## config.mk

```make
export PLATFORM = asap7
export DESIGN_NAME = pc_gen_flat
export DESIGN_NICKNAME = d
export VERILOG_FILES = /design/src/rtl/pc_gen_if.sv /design/src/rtl/pc_gen.sv /design/src/flat_wrapper.sv
export SDC_FILE = /design/constraint.sdc
export NUM_CORES = 1
export LEC_CHECK = 0
export ABC_AREA = 1
export BUFFER_PORTS_ARGS = -buffer_cell BUFx2_ASAP7_75t_R
export CAP_MARGIN = 0
export CORE_MARGIN = 3
export CORE_UTILIZATION = 27
export CORNER = WC
export CTS_BUF_LIST = BUFx4_ASAP7_75t_R BUFx8_ASAP7_75t_R
export DETAILED_ROUTE_END_ITERATION = 16
export SLEW_MARGIN = 20
export SYNTH_ARGS = -nofsm -noshare
export SYNTH_HDL_FRONTEND = slang
export SYNTH_SLANG_ARGS = --single-unit
```

## constraint.sdc

```tcl
# times in ps, capacitances in fF
create_clock -name clk -period 430 [get_ports clk]
set_input_delay 0 -clock clk [delete_from_list [all_inputs] [get_ports clk]]
set_output_delay 0 -clock clk [all_outputs]
set_load 3 [all_outputs]
```

## src/rtl/pc_gen_if.sv

```systemverilog
// pc_gen_if -- fetch-control bundle between a front-end sequencer and pc_gen.
//
// Handshake semantics: there is no valid/ready pair. Every control input is a
// level that pc_gen samples on each rising clk edge while ce=1. Every output
// is registered and changes only on that edge. While ce=0 the inputs are
// ignored.
//
// Signals (directions as seen from pc_gen, the slave):
//   stall, br, call, ret, trap   in   redirect / hold requests
//   br_addr, trap_vec            in   AW-bit targets
//   pc                           out  current fetch address
//   ce                           out  fetch enable
//   ras_empty                    out  return-address stack holds no entries
//   misalign, ras_underflow      out  one-cycle event pulses
//   dbg_state                    out  sequencer state (0 = idle, 1 = run)
interface pc_gen_if #(
    parameter int AW = 32
);
    logic          stall;
    logic          br;
    logic [AW-1:0] br_addr;
    logic          call;
    logic          ret;
    logic          trap;
    logic [AW-1:0] trap_vec;
    logic [AW-1:0] pc;
    logic          ce;
    logic          ras_empty;
    logic          misalign;
    logic          ras_underflow;
    logic          dbg_state;

    modport master (
        output stall, br, br_addr, call, ret, trap, trap_vec,
        input  pc, ce, ras_empty, misalign, ras_underflow, dbg_state
    );

    modport slave (
        input  stall, br, br_addr, call, ret, trap, trap_vec,
        output pc, ce, ras_empty, misalign, ras_underflow, dbg_state
    );
endinterface

```

## src/rtl/pc_gen.sv

```systemverilog
// pc_gen -- program-counter generator with a return-address stack (RAS).
//
// Each cycle with ce=1 the next pc is chosen by strict priority:
// trap > br > ret (RAS non-empty) > stall > increment by STEP.
// A br with call=1 pushes pc+STEP in the same cycle as the redirect.
// The RAS is a circular buffer; pushing when full overwrites the oldest entry.
//
// Ports:
//   clk  in  clock, rising edge
//   rst  in  synchronous, active-high reset
//   bus  pc_gen_if.slave  control inputs and registered status outputs
module pc_gen #(
    parameter int            AW        = 32,
    parameter logic [AW-1:0] RESET_VEC = '0,
    parameter int            STEP      = 4,
    parameter int            RAS_DEPTH = 4
) (
    input  logic    clk,
    input  logic    rst,
    pc_gen_if.slave bus
);
    localparam int            PW         = $clog2(RAS_DEPTH);
    localparam int            CW         = $clog2(RAS_DEPTH + 1);
    localparam logic [AW-1:0] ALIGN_MASK = AW'(STEP - 1);
    localparam logic [AW-1:0] STEP_V     = AW'(STEP);
    localparam logic [CW-1:0] FULL_CNT   = CW'(RAS_DEPTH);

    // Two-state sequencer: idle during reset, run from the first edge after.
    typedef enum logic {
        ST_IDLE = 1'b0,
        ST_RUN  = 1'b1
    } state_t;

    state_t        state_q, state_n;
    logic [AW-1:0] pc_q, pc_n;
    logic [PW-1:0] top_q, top_n;
    logic [CW-1:0] cnt_q, cnt_n;
    logic          mis_q, mis_n;
    logic          unf_q, unf_n;
    logic          push, pop, flush;
    logic [AW-1:0] ras_mem [RAS_DEPTH];

    // ---------------- sequencer ----------------
    always_ff @(posedge clk) begin
        if (rst) state_q <= ST_IDLE;
        else     state_q <= state_n;
    end

    always_comb begin
        state_n = state_q;
        if (state_q == ST_IDLE) state_n = ST_RUN;
    end

    // ---------------- next-pc / RAS control ----------------
    always_comb begin
        pc_n  = pc_q;
        push  = 1'b0;
        pop   = 1'b0;
        flush = 1'b0;
        mis_n = 1'b0;
        unf_n = 1'b0;
        if (state_q == ST_RUN) begin
            if (bus.trap) begin
                pc_n  = bus.trap_vec;
                flush = 1'b1;
            end else if (bus.br) begin
                pc_n  = bus.br_addr & ~ALIGN_MASK;
                mis_n = |(bus.br_addr & ALIGN_MASK);
                push  = bus.call;
            end else if (bus.ret && (cnt_q != '0)) begin
                pc_n = ras_mem[top_q];
                pop  = 1'b1;
            end else begin
                // A ret that finds the stack empty degrades to hold/increment.
                unf_n = bus.ret;
                if (!bus.stall) pc_n = pc_q + STEP_V;
            end
        end
    end

    always_comb begin
        top_n = top_q;
        cnt_n = cnt_q;
        if (flush) begin
            cnt_n = '0;
        end else if (push) begin
            top_n = top_q + PW'(1);
            // When full the write lands on the oldest slot; count saturates.
            if (cnt_q != FULL_CNT) cnt_n = cnt_q + CW'(1);
        end else if (pop) begin
            top_n = top_q - PW'(1);
            cnt_n = cnt_q - CW'(1);
        end
    end

    // ---------------- state registers ----------------
    always_ff @(posedge clk) begin
        if (rst) begin
            pc_q  <= RESET_VEC;
            top_q <= '0;
            cnt_q <= '0;
            mis_q <= 1'b0;
            unf_q <= 1'b0;
        end else begin
            pc_q  <= pc_n;
            top_q <= top_n;
            cnt_q <= cnt_n;
            mis_q <= mis_n;
            unf_q <= unf_n;
        end
    end

    // Entry storage is not reset; it is unobservable while the count is zero.
    always_ff @(posedge clk) begin
        if (!rst && push) ras_mem[top_q + PW'(1)] <= pc_q + STEP_V;
    end

    assign bus.pc            = pc_q;
    assign bus.ce            = (state_q == ST_RUN);
    assign bus.ras_empty     = (cnt_q == '0);
    assign bus.misalign      = mis_q;
    assign bus.ras_underflow = unf_q;
    assign bus.dbg_state     = state_q;
endmodule

```

## src/flat_wrapper.sv

```systemverilog
// flat-port wrapper written by rule: the top's interface ports become plain ports
module pc_gen_flat 
#(
    parameter int            AW        = 32,
    parameter logic [AW-1:0] RESET_VEC = '0,
    parameter int            STEP      = 4,
    parameter int            RAS_DEPTH = 4
)
  (clk, rst, bus_stall, bus_br, bus_br_addr, bus_call, bus_ret, bus_trap, bus_trap_vec, bus_pc, bus_ce, bus_ras_empty, bus_misalign, bus_ras_underflow, bus_dbg_state);
  pc_gen_if #(.AW(AW)) bus_i ();
  input  logic clk;
  input  logic rst;
  input wire logic [$bits(bus_i.stall)-1:0] bus_stall;
  input wire logic [$bits(bus_i.br)-1:0] bus_br;
  input wire logic [$bits(bus_i.br_addr)-1:0] bus_br_addr;
  input wire logic [$bits(bus_i.call)-1:0] bus_call;
  input wire logic [$bits(bus_i.ret)-1:0] bus_ret;
  input wire logic [$bits(bus_i.trap)-1:0] bus_trap;
  input wire logic [$bits(bus_i.trap_vec)-1:0] bus_trap_vec;
  output wire logic [$bits(bus_i.pc)-1:0] bus_pc;
  output wire logic [$bits(bus_i.ce)-1:0] bus_ce;
  output wire logic [$bits(bus_i.ras_empty)-1:0] bus_ras_empty;
  output wire logic [$bits(bus_i.misalign)-1:0] bus_misalign;
  output wire logic [$bits(bus_i.ras_underflow)-1:0] bus_ras_underflow;
  output wire logic [$bits(bus_i.dbg_state)-1:0] bus_dbg_state;
  assign bus_i.stall = bus_stall;
  assign bus_i.br = bus_br;
  assign bus_i.br_addr = bus_br_addr;
  assign bus_i.call = bus_call;
  assign bus_i.ret = bus_ret;
  assign bus_i.trap = bus_trap;
  assign bus_i.trap_vec = bus_trap_vec;
  assign bus_pc = bus_i.pc;
  assign bus_ce = bus_i.ce;
  assign bus_ras_empty = bus_i.ras_empty;
  assign bus_misalign = bus_i.misalign;
  assign bus_ras_underflow = bus_i.ras_underflow;
  assign bus_dbg_state = bus_i.dbg_state;
  pc_gen #(.AW(AW), .RESET_VEC(RESET_VEC), .STEP(STEP), .RAS_DEPTH(RAS_DEPTH)) u_core (.clk(clk), .rst(rst), .bus(bus_i));
endmodule
```

## asap7_excerpts/config.mk

```make
# Excerpt of asap7/config.mk
# The design's config.mk overrides what is set with ?=.
export DONT_USE_CELLS          = *x1p*_ASAP7* *xp*_ASAP7*
export DONT_USE_CELLS          += SDF* ICG*
export MIN_ROUTING_LAYER       ?= M2
export MIN_CLK_ROUTING_LAYER   ?= M4
export MAX_ROUTING_LAYER       ?= M7
```

## asap7_excerpts/tech.lef

```lef
# Excerpt of asap7/lef/asap7_tech_1x_201209.lef
LAYER M1
  TYPE ROUTING ;
  DIRECTION VERTICAL ;
  PITCH 0.036 ;
  WIDTH 0.018 ;
END M1
LAYER M2
  TYPE ROUTING ;
  DIRECTION HORIZONTAL ;
  WIDTH 0.018 ;
  PITCH 0.045 0.036 ;
END M2
LAYER M3
  TYPE ROUTING ;
  DIRECTION VERTICAL ;
  PITCH 0.036 ;
  WIDTH 0.018 ;
END M3
LAYER M4
  TYPE ROUTING ;
  DIRECTION HORIZONTAL ;
  PITCH 0.048 ;
  WIDTH 0.024 ;
END M4
LAYER M5
  TYPE ROUTING ;
  DIRECTION VERTICAL ;
  PITCH 0.048 ;
  WIDTH 0.024 ;
END M5
LAYER M6
  TYPE ROUTING ;
  DIRECTION HORIZONTAL ;
  PITCH 0.064 ;
  WIDTH 0.032 ;
END M6
LAYER M7
  TYPE ROUTING ;
  DIRECTION VERTICAL ;
  PITCH 0.064 ;
  WIDTH 0.032 ;
  TYPE ROUTING ;
  DIRECTION VERTICAL ;
END M7
# Excerpt of asap7/lef/asap7sc7p5t_28_R_1x_220121a.lef
SITE asap7sc7p5t
  CLASS CORE ;
  SIZE 0.054 BY 0.270 ;
END asap7sc7p5t
```

## asap7_excerpts/setRC.tcl

```tcl
# Excerpt of asap7/setRC.tcl
# Resistance in kohm and capacitance in fF, per um of wire. Final timing uses extracted values instead.
set_layer_rc -layer M2 -resistance 4.62311E-02 -capacitance 1.84542E-01
set_layer_rc -layer M3 -resistance 3.63251E-02 -capacitance 1.53955E-01
set_layer_rc -layer M4 -resistance 2.03083E-02 -capacitance 1.89434E-01
set_layer_rc -layer M5 -resistance 1.93005E-02 -capacitance 1.71593E-01
set_layer_rc -layer M6 -resistance 1.18619E-02 -capacitance 1.76146E-01
set_layer_rc -layer M7 -resistance 1.25311E-02 -capacitance 1.47030E-01
set_wire_rc -signal -resistance 3.23151E-02 -capacitance 1.73323E-01
set_wire_rc -clock -resistance 5.13971E-02 -capacitance 1.44549E-01
```

## asap7_excerpts/cells.lib

```liberty
/* An excerpt, not the whole library; the values are those that the flow read. Cells: for some kinds
   of gate, the type with the most total area after synthesis (run 1). Some cells of the worst setup
   path after layout (run 1) are included. Some of that path's arcs have their delay table, with
   only the index points near the path's slews and loads. Of an arc's conditions, only those that
   set its delay on the path are kept. The other tables are samples, cut to their first index
   points. All files have the units and conditions of the first. Everything else is left out. */
/* asap7/lib/NLDM/asap7sc7p5t_AO_RVT_SS_nldm_211120.lib.gz */
library (asap7sc7p5t_AO_RVT_SS_nldm_211120) {
  delay_model : table_lookup;
  capacitive_load_unit (1,ff);
  leakage_power_unit : "1pW";
  time_unit : "1ps";
  voltage_unit : "1V";
  input_threshold_pct_fall : 50;
  input_threshold_pct_rise : 50;
  nom_temperature : 100;
  nom_voltage : 0.63;
  output_threshold_pct_fall : 50;
  output_threshold_pct_rise : 50;
  slew_lower_threshold_pct_fall : 10;
  slew_lower_threshold_pct_rise : 10;
  slew_upper_threshold_pct_fall : 90;
  slew_upper_threshold_pct_rise : 90;
  operating_conditions (PVT_0P63V_100C) {
    process : 1;
    temperature : 100;
    voltage : 0.63;
  }
  lu_table_template (delay_template_7x7_x1) {
    variable_1 : input_net_transition;
    variable_2 : total_output_net_capacitance;
  }
  cell (AO21x1_ASAP7_75t_R) {
    area : 0.08748;
    leakage_power () {
      value : 1595.57;
    }
    pin (Y) {
      direction : output;
      function : "(A1 * A2) + (B)";
    }
    pin (A1) {
      direction : input;
      capacitance : 0.514506;
      rise_capacitance : 0.514506;
      fall_capacitance : 0.50706;
    }
    pin (A2) {
      direction : input;
      capacitance : 0.528252;
      rise_capacitance : 0.528014;
      fall_capacitance : 0.528252;
    }
    pin (B) {
      direction : input;
      capacitance : 0.529141;
      rise_capacitance : 0.525341;
      fall_capacitance : 0.529141;
    }
  }
  cell (AOI211x1_ASAP7_75t_R) {
    area : 0.17496;
    pin (Y) {
      direction : output;
      function : "(!A1 * !B * !C) + (!A2 * !B * !C)";
      timing () {
        related_pin : "B";
        timing_sense : negative_unate;
        timing_type : combinational;
        when : "(!A1 * A2 * !C)";
        cell_fall (delay_template_7x7_x1) {
          index_1 ("20, 40, 80");
          index_2 ("0.72, 1.44, 2.88");
          values ( \
            "16.5387, 20.1726, 27.2926", \
            "22.6223, 27.4032, 34.9997", \
            "31.2695, 37.7163, 48.2939" \
          );
        }
      }
    }
    pin (A1) {
      direction : input;
      capacitance : 0.760731;
      rise_capacitance : 0.758134;
      fall_capacitance : 0.760731;
    }
    pin (A2) {
      direction : input;
      capacitance : 0.842862;
      rise_capacitance : 0.833361;
      fall_capacitance : 0.842862;
    }
    pin (B) {
      direction : input;
      capacitance : 0.820116;
      rise_capacitance : 0.811382;
      fall_capacitance : 0.820116;
    }
    pin (C) {
      direction : input;
      capacitance : 0.904409;
      rise_capacitance : 0.904409;
      fall_capacitance : 0.901558;
    }
  }
}
/* asap7/lib/NLDM/asap7sc7p5t_OA_RVT_SS_nldm_211120.lib.gz */
library (asap7sc7p5t_OA_RVT_SS_nldm_211120) {
  lu_table_template (delay_template_7x7_x1) {
    variable_1 : input_net_transition;
    variable_2 : total_output_net_capacitance;
  }
  cell (OAI21x1_ASAP7_75t_R) {
    area : 0.11664;
    pin (Y) {
      direction : output;
      function : "(!A1 * !A2) + (!B)";
      timing () {
        related_pin : "A2";
        timing_sense : negative_unate;
        timing_type : combinational;
        cell_rise (delay_template_7x7_x1) {
          index_1 ("20, 40");
          index_2 ("1.44, 2.88, 5.76, 11.52");
          values ( \
            "23.5581, 32.7193, 51.0865, 87.5827", \
            "28.2691, 37.8724, 56.1437, 92.663" \
          );
        }
      }
    }
    pin (A1) {
      direction : input;
      capacitance : 1.02824;
      rise_capacitance : 1.02824;
      fall_capacitance : 1.01848;
    }
    pin (A2) {
      direction : input;
      capacitance : 0.874367;
      rise_capacitance : 0.874367;
      fall_capacitance : 0.872499;
    }
    pin (B) {
      direction : input;
      capacitance : 1.16756;
      rise_capacitance : 1.16664;
      fall_capacitance : 1.16756;
    }
  }
}
/* asap7/lib/NLDM/asap7sc7p5t_SEQ_RVT_SS_nldm_220123.lib */
library (asap7sc7p5t_SEQ_RVT_SS_nldm_220123) {
  lu_table_template (delay_template_7x7) {
    variable_1 : input_net_transition;
    variable_2 : total_output_net_capacitance;
  }
  power_lut_template (passive_power_template_7x1) {
    variable_1 : input_transition_time;
  }
  cell (DFFHQNx1_ASAP7_75t_R) {
    area : 0.2916;
    leakage_power () {
      value : 3148.24;
    }
    pin (QN) {
      direction : output;
      function : "IQN";
      timing () {
        related_pin : "CLK";
        timing_sense : non_unate;
        timing_type : rising_edge;
        cell_rise (delay_template_7x7) {
          index_1 ("20, 40, 80");
          index_2 ("0.72, 1.44, 2.88, 5.76");
          values ( \
            "74.3807, 82.0118, 94.5251, 115.641", \
            "81.1795, 88.81, 101.323, 122.435", \
            "91.51, 99.1698, 111.686, 132.8" \
          );
        }
      }
    }
    pin (CLK) {
      direction : input;
      capacitance : 0.446638;
      rise_capacitance : 0.446567;
      fall_capacitance : 0.446638;
      internal_power () {
        when : "(!D * !QN)";
        fall_power (passive_power_template_7x1) {
          index_1 ("5, 10, 20");
          values ( \
            "0.451302, 0.449199, 0.445102" \
          );
        }
      }
    }
    pin (D) {
      direction : input;
      capacitance : 0.524726;
      rise_capacitance : 0.524726;
      fall_capacitance : 0.518657;
    }
    ff (IQN,IQNN) {
      clocked_on : "CLK";
      next_state : "!D";
    }
  }
}
/* asap7/lib/NLDM/asap7sc7p5t_SIMPLE_RVT_SS_nldm_211120.lib.gz */
library (asap7sc7p5t_SIMPLE_RVT_SS_nldm_211120) {
  lu_table_template (delay_template_7x7_x1) {
    variable_1 : input_net_transition;
    variable_2 : total_output_net_capacitance;
  }
  cell (NAND2x2_ASAP7_75t_R) {
    area : 0.1458;
    pin (Y) {
      direction : output;
      function : "(!A) + (!B)";
      timing () {
        related_pin : "B";
        timing_sense : negative_unate;
        timing_type : combinational;
        cell_fall (delay_template_7x7_x1) {
          index_1 ("40, 80");
          index_2 ("2.88, 5.76, 11.52");
          values ( \
            "22.8616, 30.7435, 43.6297", \
            "29.7979, 40.5806, 56.8389" \
          );
        }
      }
    }
    pin (A) {
      direction : input;
      capacitance : 1.79122;
      rise_capacitance : 1.79122;
      fall_capacitance : 1.73033;
    }
    pin (B) {
      direction : input;
      capacitance : 1.91095;
      rise_capacitance : 1.91095;
      fall_capacitance : 1.90864;
    }
  }
  cell (NOR2x1_ASAP7_75t_R) {
    area : 0.08748;
    leakage_power () {
      value : 1352.53;
    }
    pin (Y) {
      direction : output;
      function : "(!A * !B)";
      timing () {
        related_pin : "B";
        timing_sense : negative_unate;
        timing_type : combinational;
        cell_rise (delay_template_7x7_x1) {
          index_1 ("10, 20, 40");
          index_2 ("0.72, 1.44");
          values ( \
            "13.4956, 18.2622", \
            "16.5138, 21.2471", \
            "20.4932, 26.8619" \
          );
        }
      }
    }
    pin (A) {
      direction : input;
      capacitance : 0.940205;
      rise_capacitance : 0.913092;
      fall_capacitance : 0.940205;
    }
    pin (B) {
      direction : input;
      capacitance : 0.955654;
      rise_capacitance : 0.955654;
      fall_capacitance : 0.953931;
    }
  }
}
```

# Word level (Yosys, flattened, before mapping)
# Memory sizes are Yosys's and may differ from the RTL's. A register that Yosys moved wholly into a read port is not among the register bits.
# Index checks and enable logic that the tools add are counted.
# totals
reg_bits,40
ram_bits,128
output_inout_bits,37
word_cells,54
memories,1
# classes
addsub,5
eq_ne,3
muxes,23
n_bitwise,3
n_reduce_logical,13
# mem_list
name,depth,width,read_ports,rd_clocked_by_memory_dff,write_ports,line_no,source
u_core.ras_mem,4,32,1,1,1,pc_gen.sv:41,logic [AW-1:0] ras_mem [RAS_DEPTH];
# op_table
operator,count
32-bit 2-to-1 mux,4
"32-bit by 3-bit adder with 32-bit output, second input constant",1
1-bit 2-to-1 mux,12
3-bit 2-to-1 mux,3
2-bit 2-to-1 mux,4
2-bit AND reduction,3
5-bit OR reduction,1
"4-bit by 1-bit != test with 1-bit output, second input constant",1
2-bit OR reduction,2
4-bit OR reduction,1
"3-bit by 1-bit adder with 3-bit output, second input constant",1
3-bit logical NOT,1
"3-bit != test, second input constant",1
1-bit inverter,3
3-bit nonzero test,1
"3-bit by 1-bit subtractor with 3-bit output, second input constant",1
"2-bit by 1-bit adder with 2-bit output, second input constant",1
1-bit logical AND,2
"2-bit != test, second input constant",1
2-bit nonzero test,1
"2-bit by 1-bit subtractor with 2-bit output, second input constant",1
1-bit logical NOT,1

# Longest topological paths before layout
# Gate-level depths: netlist (run 1).
# logic_depth
ltp_word,10
ltp_mapped,10
depth_no_buf,9

# Worst setup path before layout (run 1)
# OpenSTA, ideal clock, no wires.
# synth_path
path_type,flip-flop to flip-flop
startpoint,register u_core.cnt_q[0]
endpoint,register u_core.pc_q[23] (netlist: u_core.bus.pc[23])
setup_time_ps,30.0
arrival_ps,392.6
t_required_ps,400.0
path_slack_ps,7.4
stages_incl_launch_ff,10
n_path_buf,2
cell_sequence,DFFHQNx1 > NAND2x2 > OAI21x1 > INVx2 > NOR2x1 > AO21x2 > BUFx6f > BUFx4f > AO21x1 > AOI21x1
# synth_via
elab_chain_cells,5
word_cells_on_any_way,7
cone_classes,eq/ne: 1; mux: 3; reduce/logical: 3
# synth_rtl
element,line_no,source
"start, declared",pc_gen.sv:37,"logic [CW-1:0] cnt_q, cnt_n;"
"start signal, assigned",pc_gen.sv:107,cnt_q <= cnt_n;
3-bit nonzero test (*),pc_gen.sv:70,end else if (bus.ret && (cnt_q != '0)) begin
1-bit logical AND (*),pc_gen.sv:70,
32-bit 2-to-1 mux,pc_gen.sv:70,
32-bit 2-to-1 mux,pc_gen.sv:66,end else if (bus.br) begin
32-bit 2-to-1 mux,pc_gen.sv:63,if (bus.trap) begin
"end signal, assigned",pc_gen.sv:105,pc_q <= pc_n;
"end, declared",pc_gen.sv:35,"logic [AW-1:0] pc_q, pc_n;"
# Every way passes the cells marked *; elsewhere a longest branch is shown, timed or not.
# A chain may end at the register's enable or synchronous reset.

# Final worst setup path (run 1)
# layout_path
startpoint,register u_core.cnt_q[1]
endpoint,register u_core.pc_q[8] (netlist: u_core.bus.pc[8])
# Same word-level chain as after synthesis.

# Cells and area after synthesis (run 1), for the excerpt's cell types
# synth_cells_by_type
cell_type,count,area_um2
DFFHQNx1,170,49.572
AO21x1,258,22.570
NOR2x1,189,16.534
AOI211x1,14,2.449
OAI21x1,17,1.983
NAND2x2,4,0.583
other types (24),446,42.690
all cells,1098,136.381

# Worst setup path after layout (run 1), arc by arc
# Extracted parasitics: loads include the wires, and delays are computed at the effective capacitance, not at the whole load.
# layout_launch
path_type,flip-flop to flip-flop
launch_clock_arrival_ps,95.9
# layout_path_arcs
cell_type,arc,edge_in_out,input_wire_delay_ps,input_slew_ps,fanout,load_fF,cell_delay_ps
DFFHQNx1,CLK->QN,rise->rise,0.0,30.0,2,2.53,94.8
NAND2x2,B->Y,rise->fall,0.2,54.5,3,2.88,25.2
OAI21x1,A2->Y,fall->rise,0.3,28.4,3,3.95,41.6
INVx2,A->Y,rise->fall,0.2,68.7,2,1.65,22.4
NOR2x1,B->Y,fall->rise,0.1,23.9,2,1.26,21.0
AO21x2,A1->Y,rise->rise,0.1,27.3,4,5.23,48.1
BUFx6f,A->Y,rise->rise,1.5,46.8,19,15.51,46.4
AOI211x1,B->Y,rise->fall,6.8,50.9,1,1.00,27.0
BUFx2,A->Y,fall->fall,0.1,46.6,1,1.40,41.6
AOI21x1,A2->Y,fall->rise,0.2,15.5,1,0.92,18.9
# layout_capture
arrival_ps,492.5
t_required_ps,504.0
path_slack_ps,11.5

==> results_dict.tcl, run 1 <==
set metrics [dict create \
    ir_drop_mv 2.90 \
    cts_made_buffers 17 \
    finalSetupViolCount 0 \
    status "complete, no violations" \
    worstHoldPathType "in -> reg" \
    ioPinCount 108 \
    leakage_nw 1950 \
    start_util 0.275 \
    cts_root_buf "BUFx8" \
    synth_area_um2 136 \
    r2r_slack_ps 12 \
    synthTopCellsByArea "DFFHQNx1, AO21x1, NOR2x1, AOI21x1, NAND2x1" \
    min_period_over_period 0.973 \
    ys_types 30 \
    cp.required_ps 504 \
    dp_slack_ps 11.0 \
    tightest_slew_ps 226 \
    finalHoldViolCount 0 \
    top_usage_layer "M2" \
    drive_gt1_frac 0.300 \
    ys.flop_type "DFFHQNx1" \
    grt.total_usage 0.0529 \
    yosys.area.top_type "DFFHQNx1" \
    synth_commonest_cells "AO21x1, NOR2x1, DFFHQNx1, AOI21x1, INVx1" \
    min_period_ps 418 \
    max_cap_violations 0 \
    htree_levels 4 \
    finalWirelength_mm 3.56 \
    io_buffers 107 \
    nets 1408 \
    synth.net_count 1169 \
    drt_first_pass_iters 4 \
    synth_top_area_share 0.363 \
    ant_nets 0 \
    path_clk_slew_ps 31 \
    clock_path_buffers 2 \
    via_count 10192 \
    clk_latency_ps 96 \
    cts_tree "built" \
    path_class "reg -> reg" \
    ys_async_sr_fraction 0 \
    grt_pass1_wl_mm 5.36 \
    use_m3 0.100 \
    wl_per_cell_um 2.35 \
    power_mw 0.958 \
    place_inst 1358 \
    layout_setup_ws_ps 11.5 \
    slew_headroom 0.295 \
    synth_cells 1098 \
    grt_max_degree 39 \
    finalWeightedCongestion 0.542 \
    drc 0 \
    core-area_um2 496 \
    synth-seq-area-share 0.363 \
    area_growth_pct 19.3 \
    first_global_vias 9525 \
    startpoint_type "register" \
    dp_hpwl_mm 2.59 \
    fin_skew_ps 7.58 \
    fin_setup_tns_ps 0 \
    cp-end-kind "register" \
    die_w_um 28.5 \
    synth_warnings 1 \
    max_freq_mhz 2390 \
    fp.dieArea_um2 811 \
    post-route-util 0.328 \
    ys_seq_elements 170 \
    overflow 0 \
    vias_per_cell 6.73 \
    critPathMaxFanout 19 \
    arrival_ps 492 \
    antennaDiodeCount 0 \
    rsz0062_at_grt "true" \
    postSynthAreaPerCell_um2 0.124 \
    drt_iter0_markers 204 \
    stdcell_count 1514 \
    finalMaxSlewViolations 0 \
    die_y_um 28.5 \
    cts.sinks 170 \
    p_per_area_nw_per_um2 5890 \
    grtUsagem4 0.0175 \
    rows 82 \
    grtUsagem2 0.123 \
    yosysMostFrequentCell "AO21x1" \
]
critical path, stage by stage, from the launching register on:
cell,delay [ps]
DFFHQNx1,95
NAND2x2,25
OAI21x1,42
INVx2,22
NOR2x1,21
AO21x2,48
BUFx6f,46
AOI211x1,27
BUFx2,42
AOI21x1,19
what timing repair did:
action                     in CTS  in global routing
hold buffers                  123                  0
setup buffers                   0                  1
resized for setup               0                  8
hold endpoints to repair       39                  0
setup endpoints to repair       0                 51
placed cells by master, fill, tap and decap left out, types with 12 or more instances in the layout:
cell and n:
BUFx2 268, AO21x1 258, NOR2x1 188, DFFHQNx1 168
AOI21x1 90, INVx1 82, NAND2x1 70, AND2x2 31
AO22x1 30, XOR2x2 20, AND3x1 19, BUFx8 18
OAI21x1 17, AOI211x1 14, BUFx3 12
cells by family after synthesis:
group,after synthesis,synth area share
AO/OA/AOI/OAI,421,0.315
XOR/XNOR,20,0.0235
buffers and inverters,162,0.0837
AND/OR/NAND/NOR,325,0.214
flip-flops,170,0.363
worst paths after layout:
| path | startpoint | cells after the start | to |
|---|---|---|---|
| worst max register to register | u_core.cnt_q[1]$_SDFFE_PP0P_ | 9 | u_core.bus.pc[8]$_SDFFE_PP0P_ |
| worst min-delay path | bus_trap_vec[18] | 5 | u_core.bus.pc[18]$_SDFFE_PP0P_ |
| worst max-delay path | u_core.cnt_q[1]$_SDFFE_PP0P_ | 9 | u_core.bus.pc[8]$_SDFFE_PP0P_ |
| worst min register to register | u_core.ras_mem[2][20]$_DFFE_PP_ | 2 | u_core.ras_mem[2][20]$_DFFE_PP_ |
cell type report:
class                           count  area [um^2]
Clock buffer                       17         2.97
Timing Repair Buffer              291         22.2
Multi-Input combinational cell    766         75.5
Inverter                           91         4.13
Sequential cell                   170         49.6
Tap cell                          164         4.78
Clock inverter                     15         3.57
Fill cell                        2251          333
layer usage:
metal | share of wire | routed length (um)
M3 | 0.45 | 1620
M7 | 0 | 0
M5 | 0.049 | 174
M6 | 0 | 0
M2 | 0.42 | 1490
M4 | 0.077 | 276
stage by stage:
step	hold slack [ps]	cell area, um^2
after detailed placement	32.4	147
after CTS	0.902	162
final	3.90	163
after global placement	31.3	147
after floorplan	-0.218	136
after global routing	0.197	163
power by group:
group / total [mW] / internal (mW) / leakage [nW] / switching (mW)
registers: 0.464 / 0.435 / 521 / 0.0281
logic: 0.204 / 0.102 / 1340 / 0.100
clock network: 0.290 / 0.127 / 87.6 / 0.163
total: 0.958 / 0.664 / 1950 / 0.292
state kept, by name, summed over array words and instances (netlist names), named ones only:
| name | count |
|---|---|
| u_core.bus.misalign | 1 |
| u_core.top_q | 2 |
| u_core.bus.pc | 32 |
| u_core.ras_mem | 128 |
| u_core.bus.ras_underflow | 1 |
| u_core.bus.ce | 1 |
| u_core.cnt_q | 3 |
Note: power is estimated with default switching activity, not from simulation.
==> run 2, diff against run 1 <==
--- a/config.mk
+++ b/config.mk
@@ -9,4 +9,5 @@
 export BUFFER_PORTS_ARGS = -buffer_cell BUFx2_ASAP7_75t_R
 export CAP_MARGIN = 0
+export CORE_ASPECT_RATIO = 1.75
 export CORE_MARGIN = 3
 export CORE_UTILIZATION = 27
==> constraint.sdc (replaced) <==
# times in ps, capacitances in fF
create_clock -name clk -period 430 [get_ports clk]
set_input_delay 64.5 -clock clk [delete_from_list [all_inputs] [get_ports clk]]
set_output_delay 64.5 -clock clk [all_outputs]
set_load 3 [all_outputs]
==> run 2 against run 1 <==
  * First-iteration DRC count is 19% lower
  * Register-to-register slack better by 12 ps
  * Largest cell class unchanged
  * Fmax increased by 2.8%
  * Power fell by 2.5%
  * Via count is 4.1% lower
  * Worst hold slack better by 8.7 ps
  * Non-clock buffer count down 98
  * Die area is 1.3% higher
  * Critical path depth shrank 1
  * Highest routed layer unchanged
==> results_dict.tcl, run 2 (same netlist as run 1, synthesis figures left out) <==
set metrics [dict create \
    rsz0062_at_grt "false" \
    fin_skew_ps 6.47 \
    first_global_vias 9162 \
    dp_hpwl_mm 2.79 \
    nets 1310 \
    max_cap_violations 0 \
    area_growth_pct 14.0 \
    multi_input_area_um2 75.4 \
    fill_cells 2341 \
    cts_root_buf "BUFx8" \
    arrival_ps 480 \
    drt_iter0_markers 166 \
    htree_levels 4 \
    power_mw 0.934 \
    worstHoldPathType "in -> reg" \
    p_seq_frac 0.496 \
    tightest_slew_ps 166 \
    p_sw_frac 0.281 \
    grt_pass1_wl_mm 5.37 \
    ir_drop_mv 2.09 \
    drc 0 \
    finalHoldViolCount 0 \
    rows 109 \
    ioPinCount 108 \
    layout_setup_ws_ps 23.0 \
    place_inst 1437 \
    startpoint_type "register" \
    stdcell_count 1470 \
    finalWeightedCongestion 0.559 \
    power.internal_mw 0.670 \
    critPathMaxFanout 5 \
    p_clk_frac 0.300 \
    p_sw_mw 0.262 \
    overflow 0 \
    vias_per_cell 6.65 \
    clk_latency_ps 95 \
    fin_setup_tns_ps 0 \
    drt_first_pass_iters 3 \
    seq_area_um2 49.6 \
    die_y_um 35.7 \
    cp-end-kind "register" \
    layout.cells.most_common "AO21x1" \
    finalWirelength_mm 3.61 \
    core-area_um2 499 \
    holdPathStages 2 \
    io_buffers 107 \
    cts.sinks 170 \
    reg2reg_depth 8 \
    min_period_over_period 0.946 \
    layout_common_cells "AO21x1, NOR2x1, DFFHQNx1" \
    finalSetupViolCount 0 \
    dp_slack_ps 5.13 \
    slew_headroom 0.481 \
    die_w_um 23.0 \
    leakage_nw 1870 \
    regMostFlops "u_core.ras_mem" \
    clock_path_buffers 2 \
    cts_tree "built" \
    status "complete, no violations" \
    finalMaxSlewViolations 0 \
    ant_nets 0 \
    drive_gt1_frac 0.244 \
    min_period_ps 407 \
    start_util 0.273 \
    p_per_area_nw_per_um2 6000 \
    fp.dieArea_um2 821 \
    path_clk_slew_ps 26 \
    wl_per_cell_um 2.46 \
    max_freq_mhz 2460 \
    comb_power_share 0.204 \
    cp.required_ps 503 \
    grt.total_usage 0.0530 \
    path_class "reg -> reg" \
    largest_reg_flops 128 \
    placed_area_um2 151 \
    antennaDiodeCount 0 \
    grt_max_degree 57 \
    via_count 9772 \
    hold_slack_ps 12.6 \
    cts_made_buffers 17 \
    final_area_um2 156 \
    post-route-util 0.312 \
]
[run 2: timing repair]
item	CTS	global route
endpoints found under the setup margin	0	6
endpoints found under the hold margin	1	0
setup buffers	0	0
hold buffers	1	0
gates resized for setup	0	2
[run 2: power groups by stage]
stage	logic (mW)	registers (mW)	clock network (mW)
after floorplan	0.149	0.474	0
after global placement	0.191	0.475	0
after detailed placement	0.192	0.476	0
after CTS	0.193	0.463	0.283
after global routing	0.202	0.465	0.295
final	0.190	0.463	0.280
[run 2: final timing paths]
kind	startpoint	to	slack, ps
min	rst	u_core.bus.ce$_DFF_P_	13
max reg2reg	u_core.bus.pc[9]$_SDFFE_PP0P_	u_core.bus.pc[21]$_SDFFE_PP0P_	23
max	u_core.bus.pc[9]$_SDFFE_PP0P_	u_core.bus.pc[21]$_SDFFE_PP0P_	23
min reg2reg	u_core.ras_mem[2][29]$_DFFE_PP_	u_core.ras_mem[2][29]$_DFFE_PP_	98
[run 2: critical path: stages (launching register included)]
cell and delay [ps]:
DFFHQNx1 96, NOR2x1 43, NAND2x1 37, NOR2x1 30
NAND2x1 29, NOR2x1 38, XOR2x2 72, OAI21x1 21
AOI21x1 20
[run 2: final cells by class]
type,count,share of cell area
Multi-Input combinational cell,766,0.485
Sequential cell,170,0.319
Timing Repair Buffer,193,0.0988
Tap cell,218,0.0409
Inverter,91,0.0267
Clock buffer,23,0.0249
Clock inverter,9,0.00497
[run 2: metal layers]
layer | up-vias | wire length [um] | GRT usage
M4 | 76 | 283 | 0.0151
M7 | - | 0 | 0
M2 | 5323 | 1280 | 0.104
M5 | 0 | 133 | 0.0185
M6 | 0 | 0 | 0
M1 | 3924 | - | -
M3 | 449 | 1920 | 0.118
==> run 3, diff against run 2 <==
- CELL_PAD_IN_SITES_DETAIL_PLACEMENT: unset -> 1
- CELL_PAD_IN_SITES_GLOBAL_PLACEMENT: unset -> 2
- PLACE_DENSITY_LB_ADDON: unset -> 0.1
==> run 3 against run 2 <==
  * Final area is 0.44% higher
  * Flip-flop and latch count is the same
  * Register-to-register slack lost 6 ps
  * Die area unchanged
  * Global-route usage up 0.82 points
  * Power increased by 0.30%
  * Final cell count fell by 0.14%
  * Via count fell by 0.65%
  * Count of clock-buffer cells in the layout shrank 5
  * Critical endpoint is now u_core.bus.pc[28]$_SDFFE_PP0P_
  * Highest routed layer unchanged
==> results_dict.tcl, run 3 (same netlist as run 1, synthesis figures left out) <==
set metrics [dict create \
    status "complete, no violations" \
    arrival_ps 487 \
    finalSetupViolCount 0 \
    ant_nets 0 \
    grt.total_usage 0.0612 \
    tightest_slew_ps 222 \
    cp.required_ps 505 \
    finalHoldViolCount 0 \
    rows 109 \
    rsz0062_at_grt "true" \
    grt_max_degree 33 \
    layout_common_cells "AO21x1, NOR2x1, BUFx2, DFFHQNx1, AOI21x1" \
    cts_made_buffers 17 \
    first_global_vias 9346 \
    overflow 0 \
    max_cap_violations 0 \
    via_count 9708 \
    worstHoldPathType "in -> reg" \
    nets 1309 \
    p_per_area_nw_per_um2 6000 \
    drt_iter0_markers 157 \
    die_w_um 23.0 \
    htree_levels 4 \
    drc 0 \
    core-area_um2 499 \
    wl_per_cell_um 2.86 \
    path_clk_slew_ps 33 \
    vias_per_cell 6.61 \
    die_y_um 35.7 \
    hold_slack_ps 17.1 \
    clock_path_buffers 2 \
    fin_setup_tns_ps 0 \
    startpoint_type "register" \
    fp.dieArea_um2 821 \
    drive_gt1_frac 0.248 \
    io_buffers 107 \
    cts.sinks 170 \
    area_growth_pct 14.5 \
    antennaDiodeCount 0 \
    leakage_nw 1860 \
    regMostFlops "u_core.ras_mem" \
    post-route-util 0.313 \
    seq_area_um2 49.6 \
    cts_root_buf "BUFx8" \
    drt_first_pass_iters 3 \
    power_mw 0.937 \
    critPathMaxFanout 14 \
    place_inst 1430 \
    clk_latency_ps 97 \
    min_period_over_period 0.960 \
    fin_skew_ps 8.05 \
    min_period_ps 413 \
    ioPinCount 108 \
    multi_input_area_um2 75.6 \
    finalWeightedCongestion 0.547 \
    max_freq_mhz 2420 \
    slew_headroom 0.306 \
    finalWirelength_mm 4.20 \
    finalMaxSlewViolations 0 \
    layout.cells.most_common "AO21x1" \
    dp_hpwl_mm 3.26 \
    cp-end-kind "register" \
    ir_drop_mv 1.95 \
    path_class "reg -> reg" \
    cts_tree "built" \
    largest_reg_flops 128 \
    fill_cells 2845 \
    start_util 0.273 \
    grt_pass1_wl_mm 6.03 \
    stdcell_count 1468 \
]
==> run 3: through the flow <==
| stage | setup WS, ps | area (um^2) |
|---|---|---|
| final | 17.3 | 156 |
| after global routing | -5.35 | 156 |
| after CTS | 2.16 | 155 |
| after detailed placement | 6.13 | 150 |
| after global placement | 10.7 | 150 |
| after floorplan | 7.40 | 136 |
==> run 3: per-layer routing <==
layer | track usage | part of all wire | wire length [um] | up-vias
M1 | - | - | - | 3921
M2 | 0.115 | 0.37 | 1550 | 5484
M3 | 0.142 | 0.55 | 2310 | 243
M4 | 0.0198 | 0.055 | 232 | 60
M5 | 0.0158 | 0.027 | 113 | 0
M6 | 0 | 0 | 0 | 0
M7 | 0 | 0 | 0 | -
==> run 3: worst paths after layout <==
check                                                  endpoint                             from  slack [ps]  cells after the start
worst max-delay path             u_core.bus.pc[28]$_SDFFE_PP0P_                         register          17                      8
worst min-delay path             u_core.bus.misalign$_SDFF_PP0_                   bus_br_addr[1]          17                      2
worst max register to register   u_core.bus.pc[28]$_SDFFE_PP0P_                         register          17                      8
worst min register to register  u_core.ras_mem[2][27]$_DFFE_PP_  u_core.ras_mem[2][27]$_DFFE_PP_          97                      2
==> run 3: area by class of cell <==
type,count,area share
Multi-Input combinational cell,766,0.484
Timing Repair Buffer,192,0.0969
Inverter,91,0.0265
Clock buffer,18,0.0202
Tap cell,218,0.0407
Sequential cell,170,0.318
Clock inverter,13,0.0138
==> run 3: what timing repair did <==
action,CTS,global route
setup endpoints to repair,0,22
hold endpoints to repair,0,1
setup buffers,0,6
resized for setup,0,6
hold buffers,0,1
==> run 3: power breakdown <==
part           internal, mW  switching, mW  leakage [nW]  total, mW
registers             0.435         0.0270           521      0.463
logic                0.0917         0.0999          1250      0.193
clock network         0.127          0.155          82.5      0.281
==> run 3: critical path: stages, from the launching register on <==
cell and delay, ps:
DFFHQNx3 118, BUFx6f 47, BUFx3 49, AO21x1 39, AO21x1 34, AND3x1 28
NOR2x1 28, NAND2x1 24, AOI21x1 18
